`src/rtl/jump_unit.sv`:
```
// JAL/JALR execution unit: one-cycle registered result with valid/ready handshake and flush.
// Optional return-address stack is built when JUMP_UNIT_RAS_EN is defined.
module jump_unit #(
    parameter int PC_WIDTH  = 32,
    parameter int RAS_DEPTH = 4
) (
    input  logic                iCLK,
    input  logic                iRST_N,
    input  logic                iVALID,
    output logic                oREADY,
    input  logic [31:0]         iIR,
    input  logic [PC_WIDTH-1:0] iPC,
    input  logic [31:0]         iRS1,
    input  logic                iFLUSH,
    output logic                oVALID,
    input  logic                iREADY,
    output logic [4:0]          oRD,
    output logic                oWE,
    output logic [31:0]         oREG_IN,
    output logic [PC_WIDTH-1:0] oPCBR,
    output logic                oMISALIGN,
    output logic                oILLEGAL,
    output logic [PC_WIDTH-1:0] oRAS_PRED,
    output logic                oRAS_HIT
);

    localparam logic [6:0] OP_JAL  = 7'b1101111;
    localparam logic [6:0] OP_JALR = 7'b1100111;

    logic                r_valid;
    logic [4:0]          r_rd;
    logic                r_we;
    logic [31:0]         r_reg_in;
    logic [PC_WIDTH-1:0] r_pcbr;
    logic                r_misalign;
    logic                r_illegal;

    logic [4:0]          w_rd;
    logic                w_is_jal;
    logic                w_is_jalr;
    logic                w_legal;
    logic [31:0]         w_jal_imm;
    logic [31:0]         w_jalr_imm;
    logic [PC_WIDTH-1:0] w_jal_sum;
    logic [PC_WIDTH-1:0] w_jalr_sum;
    logic [PC_WIDTH-1:0] w_target;
    logic [PC_WIDTH-1:0] w_link_pc;
    logic                w_misalign;
    logic                w_ok;
    logic                w_we;
    logic                w_accept;

    assign w_rd       = iIR[11:7];
    assign w_is_jal   = (iIR[6:0] == OP_JAL);
    assign w_is_jalr  = (iIR[6:0] == OP_JALR) && (iIR[14:12] == 3'b000);
    assign w_legal    = w_is_jal || w_is_jalr;

    assign w_jal_imm  = {{11{iIR[31]}}, iIR[31], iIR[19:12], iIR[20], iIR[30:21], 1'b0};
    assign w_jalr_imm = {{20{iIR[31]}}, iIR[31:20]};

    // Sums are formed directly at PC_WIDTH so the modulo-2^PC_WIDTH wrap is implicit.
    assign w_jal_sum  = iPC + w_jal_imm[PC_WIDTH-1:0];
    assign w_jalr_sum = iRS1[PC_WIDTH-1:0] + w_jalr_imm[PC_WIDTH-1:0];
    assign w_link_pc  = iPC + PC_WIDTH'(4);

    always_comb begin
        w_target = '0;
        if (w_is_jal) begin
            w_target = w_jal_sum;
        end else if (w_is_jalr) begin
            w_target = w_jalr_sum & ~PC_WIDTH'(1);
        end
    end

    assign w_misalign = w_legal && w_target[1];
    assign w_ok       = w_legal && !w_target[1];
    assign w_we       = w_ok && (w_rd != 5'd0);

    assign oREADY   = !r_valid || iREADY;
    assign w_accept = iVALID && oREADY && !iFLUSH;

    always_ff @(posedge iCLK or negedge iRST_N) begin
        if (!iRST_N) begin
            r_valid    <= 1'b0;
            r_rd       <= '0;
            r_we       <= 1'b0;
            r_reg_in   <= '0;
            r_pcbr     <= '0;
            r_misalign <= 1'b0;
            r_illegal  <= 1'b0;
        end else if (iFLUSH) begin
            r_valid <= 1'b0;
        end else if (w_accept) begin
            r_valid    <= 1'b1;
            r_rd       <= w_rd;
            r_we       <= w_we;
            r_reg_in   <= w_legal ? 32'(w_link_pc) : 32'd0;
            r_pcbr     <= w_target;
            r_misalign <= w_misalign;
            r_illegal  <= !w_legal;
        end else if (iREADY) begin
            r_valid <= 1'b0;
        end
    end

    assign oVALID    = r_valid;
    assign oRD       = r_rd;
    assign oWE       = r_we;
    assign oREG_IN   = r_reg_in;
    assign oPCBR     = r_pcbr;
    assign oMISALIGN = r_misalign;
    assign oILLEGAL  = r_illegal;

`ifdef JUMP_UNIT_RAS_EN
    localparam int PTR_W = (RAS_DEPTH > 1) ? $clog2(RAS_DEPTH) : 1;

    logic [PC_WIDTH-1:0] r_ras [RAS_DEPTH];
    logic [PTR_W-1:0]    r_ptr;
    logic [PTR_W:0]      r_cnt;
    logic [PC_WIDTH-1:0] r_ras_pred;
    logic                r_ras_hit;

    logic [4:0]          w_rs1;
    logic                w_rd_link;
    logic                w_rs1_link;
    logic                w_pop;
    logic                w_push;
    logic                w_can_pop;
    logic [PTR_W-1:0]    w_top_idx;
    logic [PC_WIDTH-1:0] w_pred;
    logic                w_hit;
    logic [PTR_W-1:0]    w_ptr_mid;
    logic [PTR_W:0]      w_cnt_mid;
    logic [PTR_W-1:0]    w_ptr_next;
    logic [PTR_W:0]      w_cnt_next;

    assign w_rs1      = iIR[19:15];
    assign w_rd_link  = (w_rd == 5'd1) || (w_rd == 5'd5);
    assign w_rs1_link = (w_rs1 == 5'd1) || (w_rs1 == 5'd5);
    assign w_pop      = w_ok && w_is_jalr && w_rs1_link && (w_rs1 != w_rd);
    assign w_push     = w_ok && w_rd_link;

    assign w_can_pop  = w_pop && (r_cnt != '0);
    assign w_top_idx  = r_ptr - PTR_W'(1);
    assign w_pred     = w_can_pop ? r_ras[w_top_idx] : '0;
    assign w_hit      = w_can_pop && (w_pred == w_target);

    // A pop-then-push reuses the popped slot, so the push lands on the post-pop pointer.
    assign w_ptr_mid  = w_can_pop ? w_top_idx : r_ptr;
    assign w_cnt_mid  = w_can_pop ? (r_cnt - (PTR_W+1)'(1)) : r_cnt;

    always_comb begin
        w_ptr_next = w_ptr_mid;
        w_cnt_next = w_cnt_mid;
        if (w_push) begin
            w_ptr_next = w_ptr_mid + PTR_W'(1);
            if (w_cnt_mid != (PTR_W+1)'(RAS_DEPTH)) begin
                w_cnt_next = w_cnt_mid + (PTR_W+1)'(1);
            end
        end
    end

    always_ff @(posedge iCLK or negedge iRST_N) begin
        if (!iRST_N) begin
            r_ptr      <= '0;
            r_cnt      <= '0;
            r_ras_pred <= '0;
            r_ras_hit  <= 1'b0;
        end else if (w_accept) begin
            r_ptr      <= w_ptr_next;
            r_cnt      <= w_cnt_next;
            r_ras_pred <= w_pred;
            r_ras_hit  <= w_hit;
        end
    end

    always_ff @(posedge iCLK) begin
        if (w_accept && w_push) begin
            r_ras[w_ptr_mid] <= w_link_pc;
        end
    end

    assign oRAS_PRED = r_ras_pred;
    assign oRAS_HIT  = r_ras_hit;
`else
    assign oRAS_PRED = '0;
    assign oRAS_HIT  = 1'b0;
`endif

endmodule

```
`config.mk`:
```
export PLATFORM = ihp-sg13g2
export DESIGN_NAME = jump_unit
export DESIGN_NICKNAME = d
export VERILOG_FILES = /design/src/rtl/jump_unit.sv
export SDC_FILE = /design/constraint.sdc
export NUM_CORES = 1
export LEC_CHECK = 0
export BUFFER_PORTS_ARGS = -buffer_cell sg13g2_buf_1
export CORE_ASPECT_RATIO = 0.75
export CORE_MARGIN = 20
export CORE_UTILIZATION = 60
export DETAILED_ROUTE_END_ITERATION = 12
export GPL_ROUTABILITY_DRIVEN = 1
export MAX_ROUTING_LAYER = Metal4
export PLACE_DENSITY = 0.95
export RECOVER_POWER = 25
export SYNTH_ARGS = -nofsm -noshare
export SYNTH_HDL_FRONTEND = slang
export SYNTH_SLANG_ARGS = --single-unit
```
`constraint.sdc`:
```
create_clock -name iCLK -period 3.3 [get_ports iCLK]
set_input_delay 0.165 -clock iCLK [delete_from_list [all_inputs] [get_ports iCLK]]
set_output_delay 0.165 -clock iCLK [all_outputs]
set_load 0.05 [all_outputs]
```
`ihp-sg13g2_excerpts/config.mk`:
```
# Some lines of ihp-sg13g2/config.mk
# A value set with ?= is a default, which the design's own settings replace.
export DONT_USE_CELLS += \
sg13g2_lgcp_1 \
sg13g2_sighold \
sg13g2_slgcp_1 \
sg13g2_dfrbp_2
export MIN_ROUTING_LAYER    ?= Metal2
export MAX_ROUTING_LAYER    ?= Metal5
```
`ihp-sg13g2_excerpts/tech.lef`:
```
# Some lines of ihp-sg13g2/lef/sg13g2_tech.lef
LAYER Metal1
  TYPE ROUTING ;
  DIRECTION HORIZONTAL ;
  PITCH 0.42 ;
  WIDTH 0.16 ;
END Metal1
LAYER Metal2
  TYPE ROUTING ;
  DIRECTION VERTICAL ;
  PITCH 0.48 ;
  WIDTH 0.20 ;
END Metal2
LAYER Metal3
  TYPE ROUTING ;
  DIRECTION HORIZONTAL ;
  PITCH 0.42 ;
  WIDTH 0.20 ;
END Metal3
LAYER Metal4
  TYPE ROUTING ;
  DIRECTION VERTICAL ;
  PITCH 0.48 ;
  WIDTH 0.20 ;
END Metal4
LAYER Metal5
  TYPE ROUTING ;
  DIRECTION HORIZONTAL ;
  PITCH 0.42 ;
  WIDTH 0.20 ;
END Metal5
# Some lines of ihp-sg13g2/lef/sg13g2_stdcell.lef
SITE CoreSite
  CLASS CORE ;
  SIZE 0.48 BY 3.78 ;
END CoreSite
```
`ihp-sg13g2_excerpts/setRC.tcl`:
```
# Some lines of ihp-sg13g2/setRC.tcl
# Resistance in kohm and capacitance in pF, per um of wire. Final timing uses extracted values instead.
set_layer_rc -layer Metal2 -resistance 2.53519E-03 -capacitance 1.69121E-04
set_layer_rc -layer Metal3 -resistance 1.54329E-03 -capacitance 1.82832E-04
set_layer_rc -layer Metal4 -resistance 6.31424E-04 -capacitance 1.66454E-04
set_layer_rc -layer Metal5 -resistance 6.84051E-04 -capacitance 8.57431E-05
set_wire_rc -signal -resistance 2.07259E-03 -capacitance 1.73072E-04
set_wire_rc -clock -resistance 2.48603E-03 -capacitance 1.44812E-04
```
`ihp-sg13g2_excerpts/cells.lib`:
```
/* Excerpt of the cell library that the flow read, with its values unchanged. Cells: for some kinds
   of gate, the type with the most instances after synthesis of the first run. It also covers part
   of the worst setup path after synthesis of the first run. Some of that path's arcs have their
   delay table, with only the index points near the path's slews and loads. Of an arc's conditions,
   only those that set its delay on the path are kept. Other cells, attributes and tables are
   omitted. */
/* ihp-sg13g2/lib/sg13g2_stdcell_typ_1p20V_25C.lib */
library (sg13g2_stdcell_typ_1p20V_25C) {
  delay_model : table_lookup;
  capacitive_load_unit (1,pf);
  leakage_power_unit : "1pW";
  time_unit : "1ns";
  voltage_unit : "1V";
  nom_temperature : 25;
  nom_voltage : 1.2;
  operating_conditions (sg13g2_stdcell_typ_1p20V_25C) {
    process : 1;
    temperature : 25;
    voltage : 1.2;
  }
  lu_table_template (TIMING_DELAY_7x7ds1) {
    variable_1 : input_net_transition;
    variable_2 : total_output_net_capacitance;
  }
  cell (sg13g2_and3_1) {
    area : 12.7008;
    pin (X) {
      direction : "output";
      function : "(A*B*C)";
      timing () {
        related_pin : "C";
        timing_sense : positive_unate;
        timing_type : combinational;
        cell_rise (TIMING_DELAY_7x7ds1) {
          index_1 ("0.0186, 0.0966, 0.174");
          index_2 ("0.001, 0.0234");
          values ( \
            "0.102966, 0.178324", \
            "0.132, 0.208011", \
            "0.152779, 0.230248" \
          );
        }
      }
    }
    pin (A) {
      direction : "input";
      capacitance : 0.00253572;
    }
    pin (B) {
      direction : "input";
      capacitance : 0.00251441;
    }
    pin (C) {
      direction : "input";
      capacitance : 0.00252248;
    }
  }
  cell (sg13g2_buf_1) {
    area : 7.2576;
    cell_leakage_power : 110.317;
    pin (X) {
      direction : "output";
      function : "A";
    }
    pin (A) {
      direction : "input";
      capacitance : 0.00226339;
    }
  }
  cell (sg13g2_buf_4) {
    area : 14.5152;
    pin (X) {
      direction : "output";
      function : "A";
      timing () {
        related_pin : "A";
        timing_sense : positive_unate;
        timing_type : combinational;
        cell_rise (TIMING_DELAY_7x7ds1) {
          index_1 ("0.0186, 0.0966, 0.174");
          index_2 ("0.001, 0.0936");
          values ( \
            "0.0708627, 0.146472", \
            "0.112562, 0.189354", \
            "0.142069, 0.221334" \
          );
        }
      }
    }
    pin (A) {
      direction : "input";
      capacitance : 0.00370215;
    }
  }
  cell (sg13g2_nand2_1) {
    area : 7.2576;
    cell_leakage_power : 81.2456;
    pin (Y) {
      direction : "output";
      function : "!(A*B)";
    }
    pin (A) {
      direction : "input";
      capacitance : 0.00288593;
    }
    pin (B) {
      direction : "input";
      capacitance : 0.00297812;
    }
  }
  cell (sg13g2_nand4_1) {
    area : 10.8864;
    pin (Y) {
      direction : "output";
      function : "!(A*B*C*D)";
      timing () {
        related_pin : "C";
        timing_sense : negative_unate;
        timing_type : combinational;
        cell_fall (TIMING_DELAY_7x7ds1) {
          index_1 ("0.0186, 0.0966, 0.174");
          index_2 ("0.001, 0.0234");
          values ( \
            "0.0791897, 0.257114", \
            "0.10484, 0.287102", \
            "0.122763, 0.31317" \
          );
        }
      }
    }
    pin (A) {
      direction : "input";
      capacitance : 0.00287103;
    }
    pin (B) {
      direction : "input";
      capacitance : 0.00301034;
    }
    pin (C) {
      direction : "input";
      capacitance : 0.00302907;
    }
    pin (D) {
      direction : "input";
      capacitance : 0.00299934;
    }
  }
  cell (sg13g2_o21ai_1) {
    area : 9.072;
    cell_leakage_power : 126.64;
    pin (Y) {
      direction : "output";
      function : "!((A1+A2)*B1)";
      timing () {
        related_pin : "A2";
        timing_sense : negative_unate;
        timing_type : combinational;
        cell_rise (TIMING_DELAY_7x7ds1) {
          index_1 ("0.0186, 0.0966");
          index_2 ("0.001, 0.0234, 0.039");
          values ( \
            "0.0584838, 0.216364, 0.323736", \
            "0.0878974, 0.251992, 0.359716" \
          );
        }
      }
    }
    pin (A1) {
      direction : "input";
      capacitance : 0.00337155;
    }
    pin (A2) {
      direction : "input";
      capacitance : 0.0033406;
    }
    pin (B1) {
      direction : "input";
      capacitance : 0.00320963;
    }
  }
  cell (sg13g2_xor2_1) {
    area : 14.5152;
    pin (X) {
      direction : "output";
      function : "(A^B)";
      timing () {
        related_pin : "B";
        timing_sense : positive_unate;
        timing_type : combinational;
        when : "!A";
        cell_fall (TIMING_DELAY_7x7ds1) {
          index_1 ("0.0186, 0.0966, 0.174");
          index_2 ("0.001, 0.0234");
          values ( \
            "0.0809645, 0.141876", \
            "0.112178, 0.174534", \
            "0.133433, 0.197358" \
          );
        }
      }
    }
    pin (A) {
      direction : "input";
      capacitance : 0.00574527;
    }
    pin (B) {
      direction : "input";
      capacitance : 0.00513561;
    }
  }
}
```
# Use of the excerpt's cells after synthesis of the first run
# cell_type count total_area_um2
set synth_cell_usage {}
lappend synth_cell_usage {nand2_1 129 936.2}
lappend synth_cell_usage {o21ai_1 93 843.7}
lappend synth_cell_usage {buf_1 91 660.4}
lappend synth_cell_usage {xor2_1 34 493.5}
lappend synth_cell_usage {buf_4 12 174.2}
lappend synth_cell_usage {and3_1 9 114.3}
lappend synth_cell_usage {nand4_1 9 98.0}
lappend synth_cell_usage {{other types (27)} 563 8832.7}
lappend synth_cell_usage {{all cells} 940 12153.0}

# Worst setup path after synthesis of the first run, arc by arc
# No wires, ideal clock.
dict set report synth_path_start {
  kind {input -> register}
  input_arrival_ns 0.1650
}
# cell_type pins edge_in_out input_slew_ns load_cap_pF arc_delay_ns
set synth_path_arcs {}
lappend synth_path_arcs {buf_16 {A to X} {rise to rise} 0.0000 0.0259 0.0519}
lappend synth_path_arcs {and3_1 {C to X} {rise to rise} 0.0196 0.0087 0.1293}
lappend synth_path_arcs {buf_8 {A to X} {rise to rise} 0.0537 0.0170 0.0792}
lappend synth_path_arcs {nand4_1 {C to Y} {rise to fall} 0.0237 0.0161 0.2009}
lappend synth_path_arcs {nor4_2 {D to Y} {fall to rise} 0.2083 0.0108 0.1731}
lappend synth_path_arcs {and3_1 {C to X} {rise to rise} 0.1720 0.0039 0.1621}
lappend synth_path_arcs {buf_4 {A to X} {rise to rise} 0.0374 0.0134 0.0911}
lappend synth_path_arcs {and3_2 {B to X} {rise to rise} 0.0316 0.0113 0.1466}
lappend synth_path_arcs {nand3_1 {C to Y} {rise to fall} 0.0497 0.0036 0.0830}
lappend synth_path_arcs {buf_4 {A to X} {fall to fall} 0.0560 0.0190 0.0929}
lappend synth_path_arcs {nor3_2 {C to Y} {fall to rise} 0.0307 0.0175 0.1249}
lappend synth_path_arcs {nand3_1 {C to Y} {rise to fall} 0.1496 0.0050 0.1212}
lappend synth_path_arcs {xor2_1 {B to X} {fall to fall} 0.0756 0.0032 0.1097}
lappend synth_path_arcs {o21ai_1 {A2 to Y} {fall to rise} 0.0497 0.0014 0.0731}
dict set report synth_path_end {
  arrival_ns 1.8039
  required_ns 3.1717
  path_slack_ns 1.3677
}

==> impl_metrics.toml, run 1 <==
[power]
p_leak_nw = 422
power_mw = 2.75
p_clk_share_pct = 38.1
vdd_drop_max_mv = 2.96
swShare_pct = 23.7
seqPwrFrac_pct = 44.2
p_switching_mw = 0.652
internal_power_mw = 2.10
power_density_nw_per_um2 = 200
comb_power_share_pct = 17.7

[layout]
area_growth_pct = 13.2
nNetsFinal = 1204
drive_above_1_share_pct = 1.80
antennaDiodeCount = 0
final_area_um2 = 13800
fin_cells = 1109

[timing]
slew_violations = 0
finalCritPeriodShare_pct = 65.9
worst_pin_slew_ns = 0.484
rsz0062_at_grt = "false"
fmax_mhz = 460
fin_setup_tns_ns = 0
drv_fanout = 1
finalWorstSetupSlack_ns = 1.12
setup_violations = 0
maxSlewHeadroom_pct = 80.7
fin_crit_ns = 2.18
finClkSkew_ns = 0.00717
timing.final.hold_violations = 0

[clock_network]
cts.sinks = 72
insertion_delay_ns = 0.30
h-tree-depth = 4
cts_resized = 0
path_clk_slew_ns = 0.03
clockBufferDepth = 2
cts.root.buffer_cell = "buf_8"
cts_tree = "done"
cts_buffers = 17

[status]
status = "finished with violations"
violations = "max-fanout violations"

[logic_synthesis]
yosysMostFrequentCell = "nand2_1"
synth_cell_types = 34
ys_warn_count = 1
synthMuxAreaShare_pct = 3.43
synth_compound_area_share_pct = 15.8
syn-instance-count = 940
syn_avg_cell_area_um2 = 12.9
synth_top_cell_by_area = "dfrbpq_1"
synth.top_cell.area_share_pct = 29.0
synth_seq_area_share_pct = 29.0
synth_common_cells = "nand2_1, o21ai_1, buf_1"
synthXorXnorAreaFrac_pct = 12.9
ys.flop_type = "dfrbpq_1"
synthesis.area_um2 = 12200
ys_seq_elements = 72
synthTopCellsByArea = "dfrbpq_1, xnor2_1, nand2_1"
synth_simple_gate_area_share_pct = 27.5
synth_comb_area_leader = "simple AND/OR/NAND/NOR gates"

[critical_path]
worst_setup_path_end_kind = "flop"
crit_fanout = 8
crit_type = "in -> reg"
required_ns = 3.47
worst_ep_arrival_time_ns = 2.35
reg2regPathDepth = 8
startpoint_type = "input pin"

[floorplanning]
taps = 0
die_h_um = 163
row_count = 31
start_util_pct = 63.2
die_w_um = 204
io_pins = 208
core_area_um2 = 19200
dieArea_um2 = 33400

[global_routing]
antenna_found_initial = 0
grt.total_usage_pct = 17.1
grt_pass1_wl_mm = 47.1
gr-total-overflow = 0
grt_max_degree = 17
grt_pass1_vias = 6938

[routing]
drcViolationCount = 0
num_vias = 7166
viasPerCell = 6.46
dr.pass1.iters = 5
routedWlPerCell_um = 28.7
routed_wl_mm = 31.8
ant_nets = 0
drt_iter0_markers = 615

[min_path]
hold_class = "in -> reg"
holdPathStages = 3

[placement]
io_buffers = 174
placed_area_um2 = 12900
dp.cells = 1083
post-place-ws_ns = 0.909
dp_hpwl_mm = 26.0
place_congestion = 0.703

[run]
drv_cap = 0
## cells in the final DEF, fill, tap and decap left out, drive strengths merged, types with 18 or more instances in the layout
cell type / n
a21oi: 31
tielo: 33
xnor2: 74
and2: 18
dfrbpq: 72
or2: 18
buf: 252
nor3: 32
a22oi: 43
xor2: 34
nand2: 129
nor4: 19
o21ai: 93
nand3: 37
mux2: 23
nor2: 54
inv: 50
## power groups by stage
stage / registers [mW] / logic, mW / clock network, mW
2_1_floorplan: 1.26 / 0.323 / 0
3_3_place_gp: 1.22 / 0.454 / 0
3_5_place_dp: 1.22 / 0.467 / 0
4_1_cts: 1.21 / 0.474 / 1.05
5_1_grt: 1.22 / 0.520 / 1.08
6_report: 1.21 / 0.486 / 1.05
## worst max-delay path, cell delays in order
cell	delay, ns
buf_1	0.11
buf_1	0.22
nand3_1	0.13
a21oi_1	0.17
nor3_1	0.08
a21o_1	0.15
or4_1	0.22
a221oi_1	0.33
buf_1	0.24
mux2_1	0.20
xor2_1	0.10
a221oi_1	0.16
o21ai_1	0.07
## per-stage QoR
stage	hold slack (ns)	util, %
after global routing	0.0332	71.5
final	0.0641	71.5
after global placement	0.270	67.3
after floorplan	0.218	-
after detailed placement	0.275	67.3
after CTS	0.0462	71.5
## flip-flops by register name, indices dropped and copies added, names as in the netlist
signal    cells
oWE           1
oRD           5
oILLEGAL      1
oREG_IN      32
oVALID        1
oPCBR        32
## cells by family after synthesis
kind of cell | after synthesis
other cells | 1
mux | 23
simple gates | 379
compound gates | 191
flops | 72
xor+xnor | 108
buf+inv | 166
## layout make-up
cell class | instances | area, µm²
Multi-Input combinational cell | 701 | 7240
Inverter | 42 | 229
Fill cell | 919 | 5480
Tie cell | 33 | 240
Timing Repair Buffer | 236 | 1720
Sequential cell | 72 | 3530
Clock inverter | 8 | 43.5
Clock buffer | 17 | 749
## timing repair
item	CTS	global route
setup buffers	0	0
endpoints found under the hold margin	1	0
hold buffers	1	0
endpoints found under the setup margin	0	0
## final timing paths
kind / start / slack [ns] / to
hold reg to reg: oREG_IN[26] / 0.28 / oREG_IN[26]
max in group asynchronous: iRST_N / 2.29 / oRD[3]
setup / recovery: iIR[28] / 1.12 / oPCBR[30]
setup reg to reg: oVALID / 1.74 / oPCBR[18]
hold / removal: iVALID / 0.06 / oVALID
min in group asynchronous: iRST_N / 0.09 / oPCBR[10]
## per-layer routing
metal	GRT usage, %	routed length, µm
Metal2	28.8	14300
Metal3	20.6	15100
Metal4	0.851	2400
Metal5	-	0
Power figures use the tool's default switching activity.
==> run 2: changes to the inputs <==
--- a/config.mk
+++ b/config.mk
@@ -8,11 +8,11 @@
 export BUFFER_PORTS_ARGS = -buffer_cell sg13g2_buf_1
 export CORE_ASPECT_RATIO = 0.75
 export CORE_MARGIN = 20
-export CORE_UTILIZATION = 60
+export CORE_UTILIZATION = 56
 export DETAILED_ROUTE_END_ITERATION = 12
 export GPL_ROUTABILITY_DRIVEN = 1
 export MAX_ROUTING_LAYER = Metal4
-export PLACE_DENSITY = 0.95
+export PLACE_DENSITY = 0.91
 export RECOVER_POWER = 25
 export SYNTH_ARGS = -nofsm -noshare
 export SYNTH_HDL_FRONTEND = slang
==> constraint.sdc (replaced) <==
create_clock -name iCLK -period 2.15 [get_ports iCLK]
set_input_delay 0.1075 -clock iCLK [delete_from_list [all_inputs] [get_ports iCLK]]
set_output_delay 0.1075 -clock iCLK [all_outputs]
set_load 0.05 [all_outputs]
==> impl_metrics.toml, run 2 (synthesis results as in run 1) <==
[status]
status = "finished with violations"
violations = "max-fanout violations"

[min_path]
hold_class = "in -> reg"
holdPathStages = 2

[clock_network]
cts.root.buffer_cell = "buf_8"
cts_tree = "done"
cts_buffers = 17
clockBufferDepth = 2
insertion_delay_ns = 0.29
cts_resized = 0
cts.sinks = 72
path_clk_slew_ns = 0.03
h-tree-depth = 4

[timing]
worst_pin_slew_ns = 0.532
setup_violations = 0
finalCritPeriodShare_pct = 84.3
rsz0062_at_grt = "false"
drv_fanout = 1
maxSlewHeadroom_pct = 78.8
finClkSkew_ns = 0.00617
slew_violations = 0
fmax_mhz = 552
fin_setup_tns_ns = 0
fin_crit_ns = 1.81
timing.final.hold_violations = 0

[routing]
routed_wl_mm = 32.7
wl_metal3_mm = 15.8
wl_metal2_mm = 15.1
drcViolationCount = 0
drt_iter0_markers = 563
routedWlPerCell_um = 28.9
viasPerCell = 6.40
num_vias = 7244
ant_nets = 0
dr.pass1.iters = 5
metal4_length_mm = 1.89

[floorplanning]
core_area_um2 = 21200
start_util_pct = 57.3
taps = 0
dieArea_um2 = 35200
row_count = 33
io_pins = 208
die_w_um = 210
die_h_um = 168

[placement]
dp_hpwl_mm = 26.9
place_congestion = 0.696
io_buffers = 174

[layout]
regArea_um2 = 3530
area_growth_pct = 14.8
final_common_cell = "buf_1"
antennaDiodeCount = 0
drive_above_1_share_pct = 2.03
fillers = 1085
final_cell_mix = "buf_1, nand2_1, o21ai_1, xnor2_1, dfrbpq_1"
nNetsFinal = 1226
multi_input_area_um2 = 7240

[critical_path]
cp_common_cell = "buf_1"
worst_setup_path_end_kind = "flop"
critPathMaxStageDelay_ns = 0.25
startpoint_type = "input pin"
required_ns = 2.32
crit_fanout = 8
worst_ep_arrival_time_ns = 1.98
r2r_slack_ns = 0.76
reg2regPathDepth = 5
crit_type = "in -> reg"
worst_path_max_delay_cell = "or4_1"
worstPathCellList = "buf_1 > buf_1 > a21oi_1 > a221oi_1 > nand3b_1 > a21oi_1 > or4_1 > a221oi_1 > buf_1 > mux2_1 > xor2_1 > a22oi_1 > o21ai_1"

[power]
vdd_drop_max_mv = 8.77
power_mw = 4.23
power_density_nw_per_um2 = 303
p_leak_nw = 528

[global_routing]
gr-total-overflow = 0
grt_pass1_wl_mm = 49.1
grt_max_degree = 17
grt.total_usage_pct = 16.7
antenna_found_initial = 0
grt_pass1_vias = 7124

[run]
drv_cap = 0
[run 2: final cells by class]
type / count / share of cell area (%)
Tie cell: 33 / 1.72
Sequential cell: 72 / 25.3
Inverter: 42 / 1.64
Clock buffer: 17 / 5.37
Multi-Input combinational cell: 701 / 51.9
Timing Repair Buffer: 258 / 13.8
Clock inverter: 8 / 0.312
[run 2: final timing paths]
path	from	to
setup / recovery	iIR[21]	oPCBR[24]
hold reg to reg	oREG_IN[22]	oREG_IN[22]
setup reg to reg	oVALID	oRD[3]
max in group asynchronous	iRST_N	oPCBR[12]
hold / removal	iIR[7]	oRD[0]
min in group asynchronous	iRST_N	oRD[4]
[run 2: repair_timing]
item,in CTS,in global routing
hold endpoints to repair,4,0
setup buffers,0,0
hold buffers,5,0
[run 2: per-stage QoR]
step | area [µm²] | hold slack (ns) | setup slack [ns] | util, % | cells
after global placement | 13100 | 0.235 | 0.166 | 61.7 | 1101
final | 14000 | 0.0204 | 0.338 | 65.8 | 1131
after global routing | 14000 | 0.00130 | 0.195 | 65.8 | 1131
after CTS | 14000 | 0.000845 | 0.402 | 65.8 | 1131
after floorplan | 12400 | 0.160 | 0.275 | - | 972
after detailed placement | 13100 | 0.243 | 0.105 | 61.7 | 1101
[run 2: critical path: cells and delay by family]
family,cells,cell delay (ns)
AO/OA/AOI/OAI,6,0.73
XOR/XNOR,1,0.10
buffers and inverters,3,0.42
multiplexers,1,0.21
AND/OR/NAND/NOR,2,0.40
[run 2: report_power, final]
group | total, mW | switching (mW) | internal [mW]
Combinational | 0.755 | 0.505 | 0.249
Clock | 1.61 | 0.490 | 1.12
Sequential | 1.86 | 0.0116 | 1.85
[run 2: routing by layer]
metal   vias up  share of wire, %  global-route usage, %
Metal3      341                48                   20.6
Metal5        -                 0                      -
Metal2     3352                46                   27.9
Metal1     3551                 -                      -
Metal4        0               5.8                  0.543
==> run 3: changes to the inputs <==
==> constraint.sdc (replaced) <==
create_clock -name iCLK -period 1.9 [get_ports iCLK]
set_input_delay 0.095 -clock iCLK [delete_from_list [all_inputs] [get_ports iCLK]]
set_output_delay 0.095 -clock iCLK [all_outputs]
set_load 0.05 [all_outputs]
==> impl_metrics.toml, run 3 (synthesis results as in run 1) <==
[timing]
slew_violations = 0
fin_crit_ns = 1.73
finalCritPeriodShare_pct = 90.9
maxSlewHeadroom_pct = 82.3
setup_violations = 0
fmax_mhz = 579
timing.final.hold_violations = 0
rsz0062_at_grt = "false"
finClkSkew_ns = 0.0150
worst_pin_slew_ns = 0.444
drv_fanout = 1

[power]
p_clk_share_pct = 37.8
power_mw = 4.81
comb_power_share_pct = 18.3
p_leak_nw = 510
internal_power_mw = 3.67
p_switching_mw = 1.14
swShare_pct = 23.7
power_density_nw_per_um2 = 337
seqPwrFrac_pct = 43.9
vdd_drop_max_mv = 7.09

[global_routing]
antenna_found_initial = 0
grt_max_degree = 17
grt_pass1_wl_mm = 50.1
gr-total-overflow = 0
grt_pass1_vias = 7324
grt.total_usage_pct = 17.0

[placement]
io_buffers = 174
dp_hpwl_mm = 26.9
dp.cells = 1133
placed_area_um2 = 13400
place_congestion = 0.697

[status]
violations = "max-fanout violations"
status = "finished with violations"

[clock_network]
cts.root.buffer_cell = "buf_8"
cts_resized = 0
clockBufferDepth = 2
path_clk_slew_ns = 0.03
cts_hold_buf = 8
cts_buffers = 17
h-tree-depth = 4
cts_tree = "done"
cts.sinks = 72
insertion_delay_ns = 0.30
postCtsSetupBuffers = 0

[routing]
routed_wl_mm = 32.6
num_vias = 7328
ant_nets = 0
routedWlPerCell_um = 27.9
dr.pass1.iters = 5
viasPerCell = 6.28
drcViolationCount = 0
drt_iter0_markers = 560

[critical_path]
r2r_end = "oREG_IN[31]"
crit_type = "in -> reg"
r2r_start = "oVALID"
setup.worst_path.start = "iIR[20]"
startpoint_type = "input pin"
r2r_slack_ns = 0.63
worst_setup_path_end_kind = "flop"
worst_ep_arrival_time_ns = 1.90
endpoint = "oPCBR[24]"
reg2regPathDepth = 7
crit_fanout = 8
required_ns = 2.07

[floorplanning]
core_area_um2 = 21200
dieArea_um2 = 35200
die_h_um = 168
start_util_pct = 57.3
row_count = 33
die_w_um = 210
io_pins = 208
taps = 0

[layout]
nNetsFinal = 1261
antennaDiodeCount = 0
area_growth_pct = 17.5
fin_cells = 1166
final_area_um2 = 14300
final_cell_mix = "buf_1, nand2_1, o21ai_1, xnor2_1, dfrbpq_1"
fin_util_pct = 67.4
final_common_cell = "buf_1"
drive_above_1_share_pct = 2.74

[run]
drv_cap = 0

[min_path]
hold_class = "in -> reg"
==> run 3: changes by cell type in the layout (fill, tap and decap cells not counted), sizes merged <==
| cell | before | now |
|---|---|---|
| buf | 270 | 302 |
| dlygate4sd3 | 5 | 8 |
==> run 3: critical path: stages <==
cell	delay [ns]
buf_1	0.08
nand3_1	0.11
a221oi_1	0.23
nand3b_1	0.17
a21oi_1	0.12
or4_1	0.24
a221oi_1	0.22
buf_2	0.19
mux2_1	0.19
xor2_1	0.10
a22oi_1	0.09
o21ai_1	0.06
==> run 3: routing by layer <==
metal	vias to the layer above	track usage (%)	wire length [µm]
Metal5	-	-	0
Metal4	0	0.366	1870
Metal3	347	20.7	15600
Metal2	3360	28.8	15100
Metal1	3621	-	-
==> run 3: layout make-up <==
cell class | instances | area [µm²]
clock buffers | 17 | 749
clock inverters | 8 | 43.5
fillers | 1086 | 6910
inverters | 42 | 229
multi-input cells | 701 | 7240
flip-flops and latches | 72 | 3530
tie cells | 33 | 240
repair buffers | 293 | 2260
==> run 3: stage by stage <==
stage          setup TNS, ns  hold slack, ns  setup WS [ns]
5_1_grt                    0          0.0311         0.0121
4_1_cts                    0          0.0361          0.227
3_3_place_gp               0           0.226        0.00345
3_5_place_dp          -0.224           0.228        -0.0708
6_report                   0          0.0461          0.172
2_1_floorplan              0           0.148         0.0377
==> run 3: how the worst min path moves through the flow <==
stage | startpoint | end | slack [ns] | cells after the start
final | iRS1[31] | oPCBR[31] | 0.05 | 4
after global routing | iPC[2] | oREG_IN[2] | 0.03 | 2
after CTS | iRS1[31] | oPCBR[31] | 0.04 | 4
after detailed placement | iFLUSH | oVALID | 0.23 | 2
after global placement | iFLUSH | oVALID | 0.23 | 2
after floorplan | iFLUSH | oVALID | 0.15 | 1
==> run 3: power by group through the flow <==
stage	clock network [mW]	logic, mW	registers (mW)
final	1.82	0.877	2.11
after floorplan	0	0.560	2.20
after detailed placement	0	0.834	2.13
after global placement	0	0.814	2.13
after CTS	1.83	0.855	2.11
after global routing	1.90	0.945	2.11
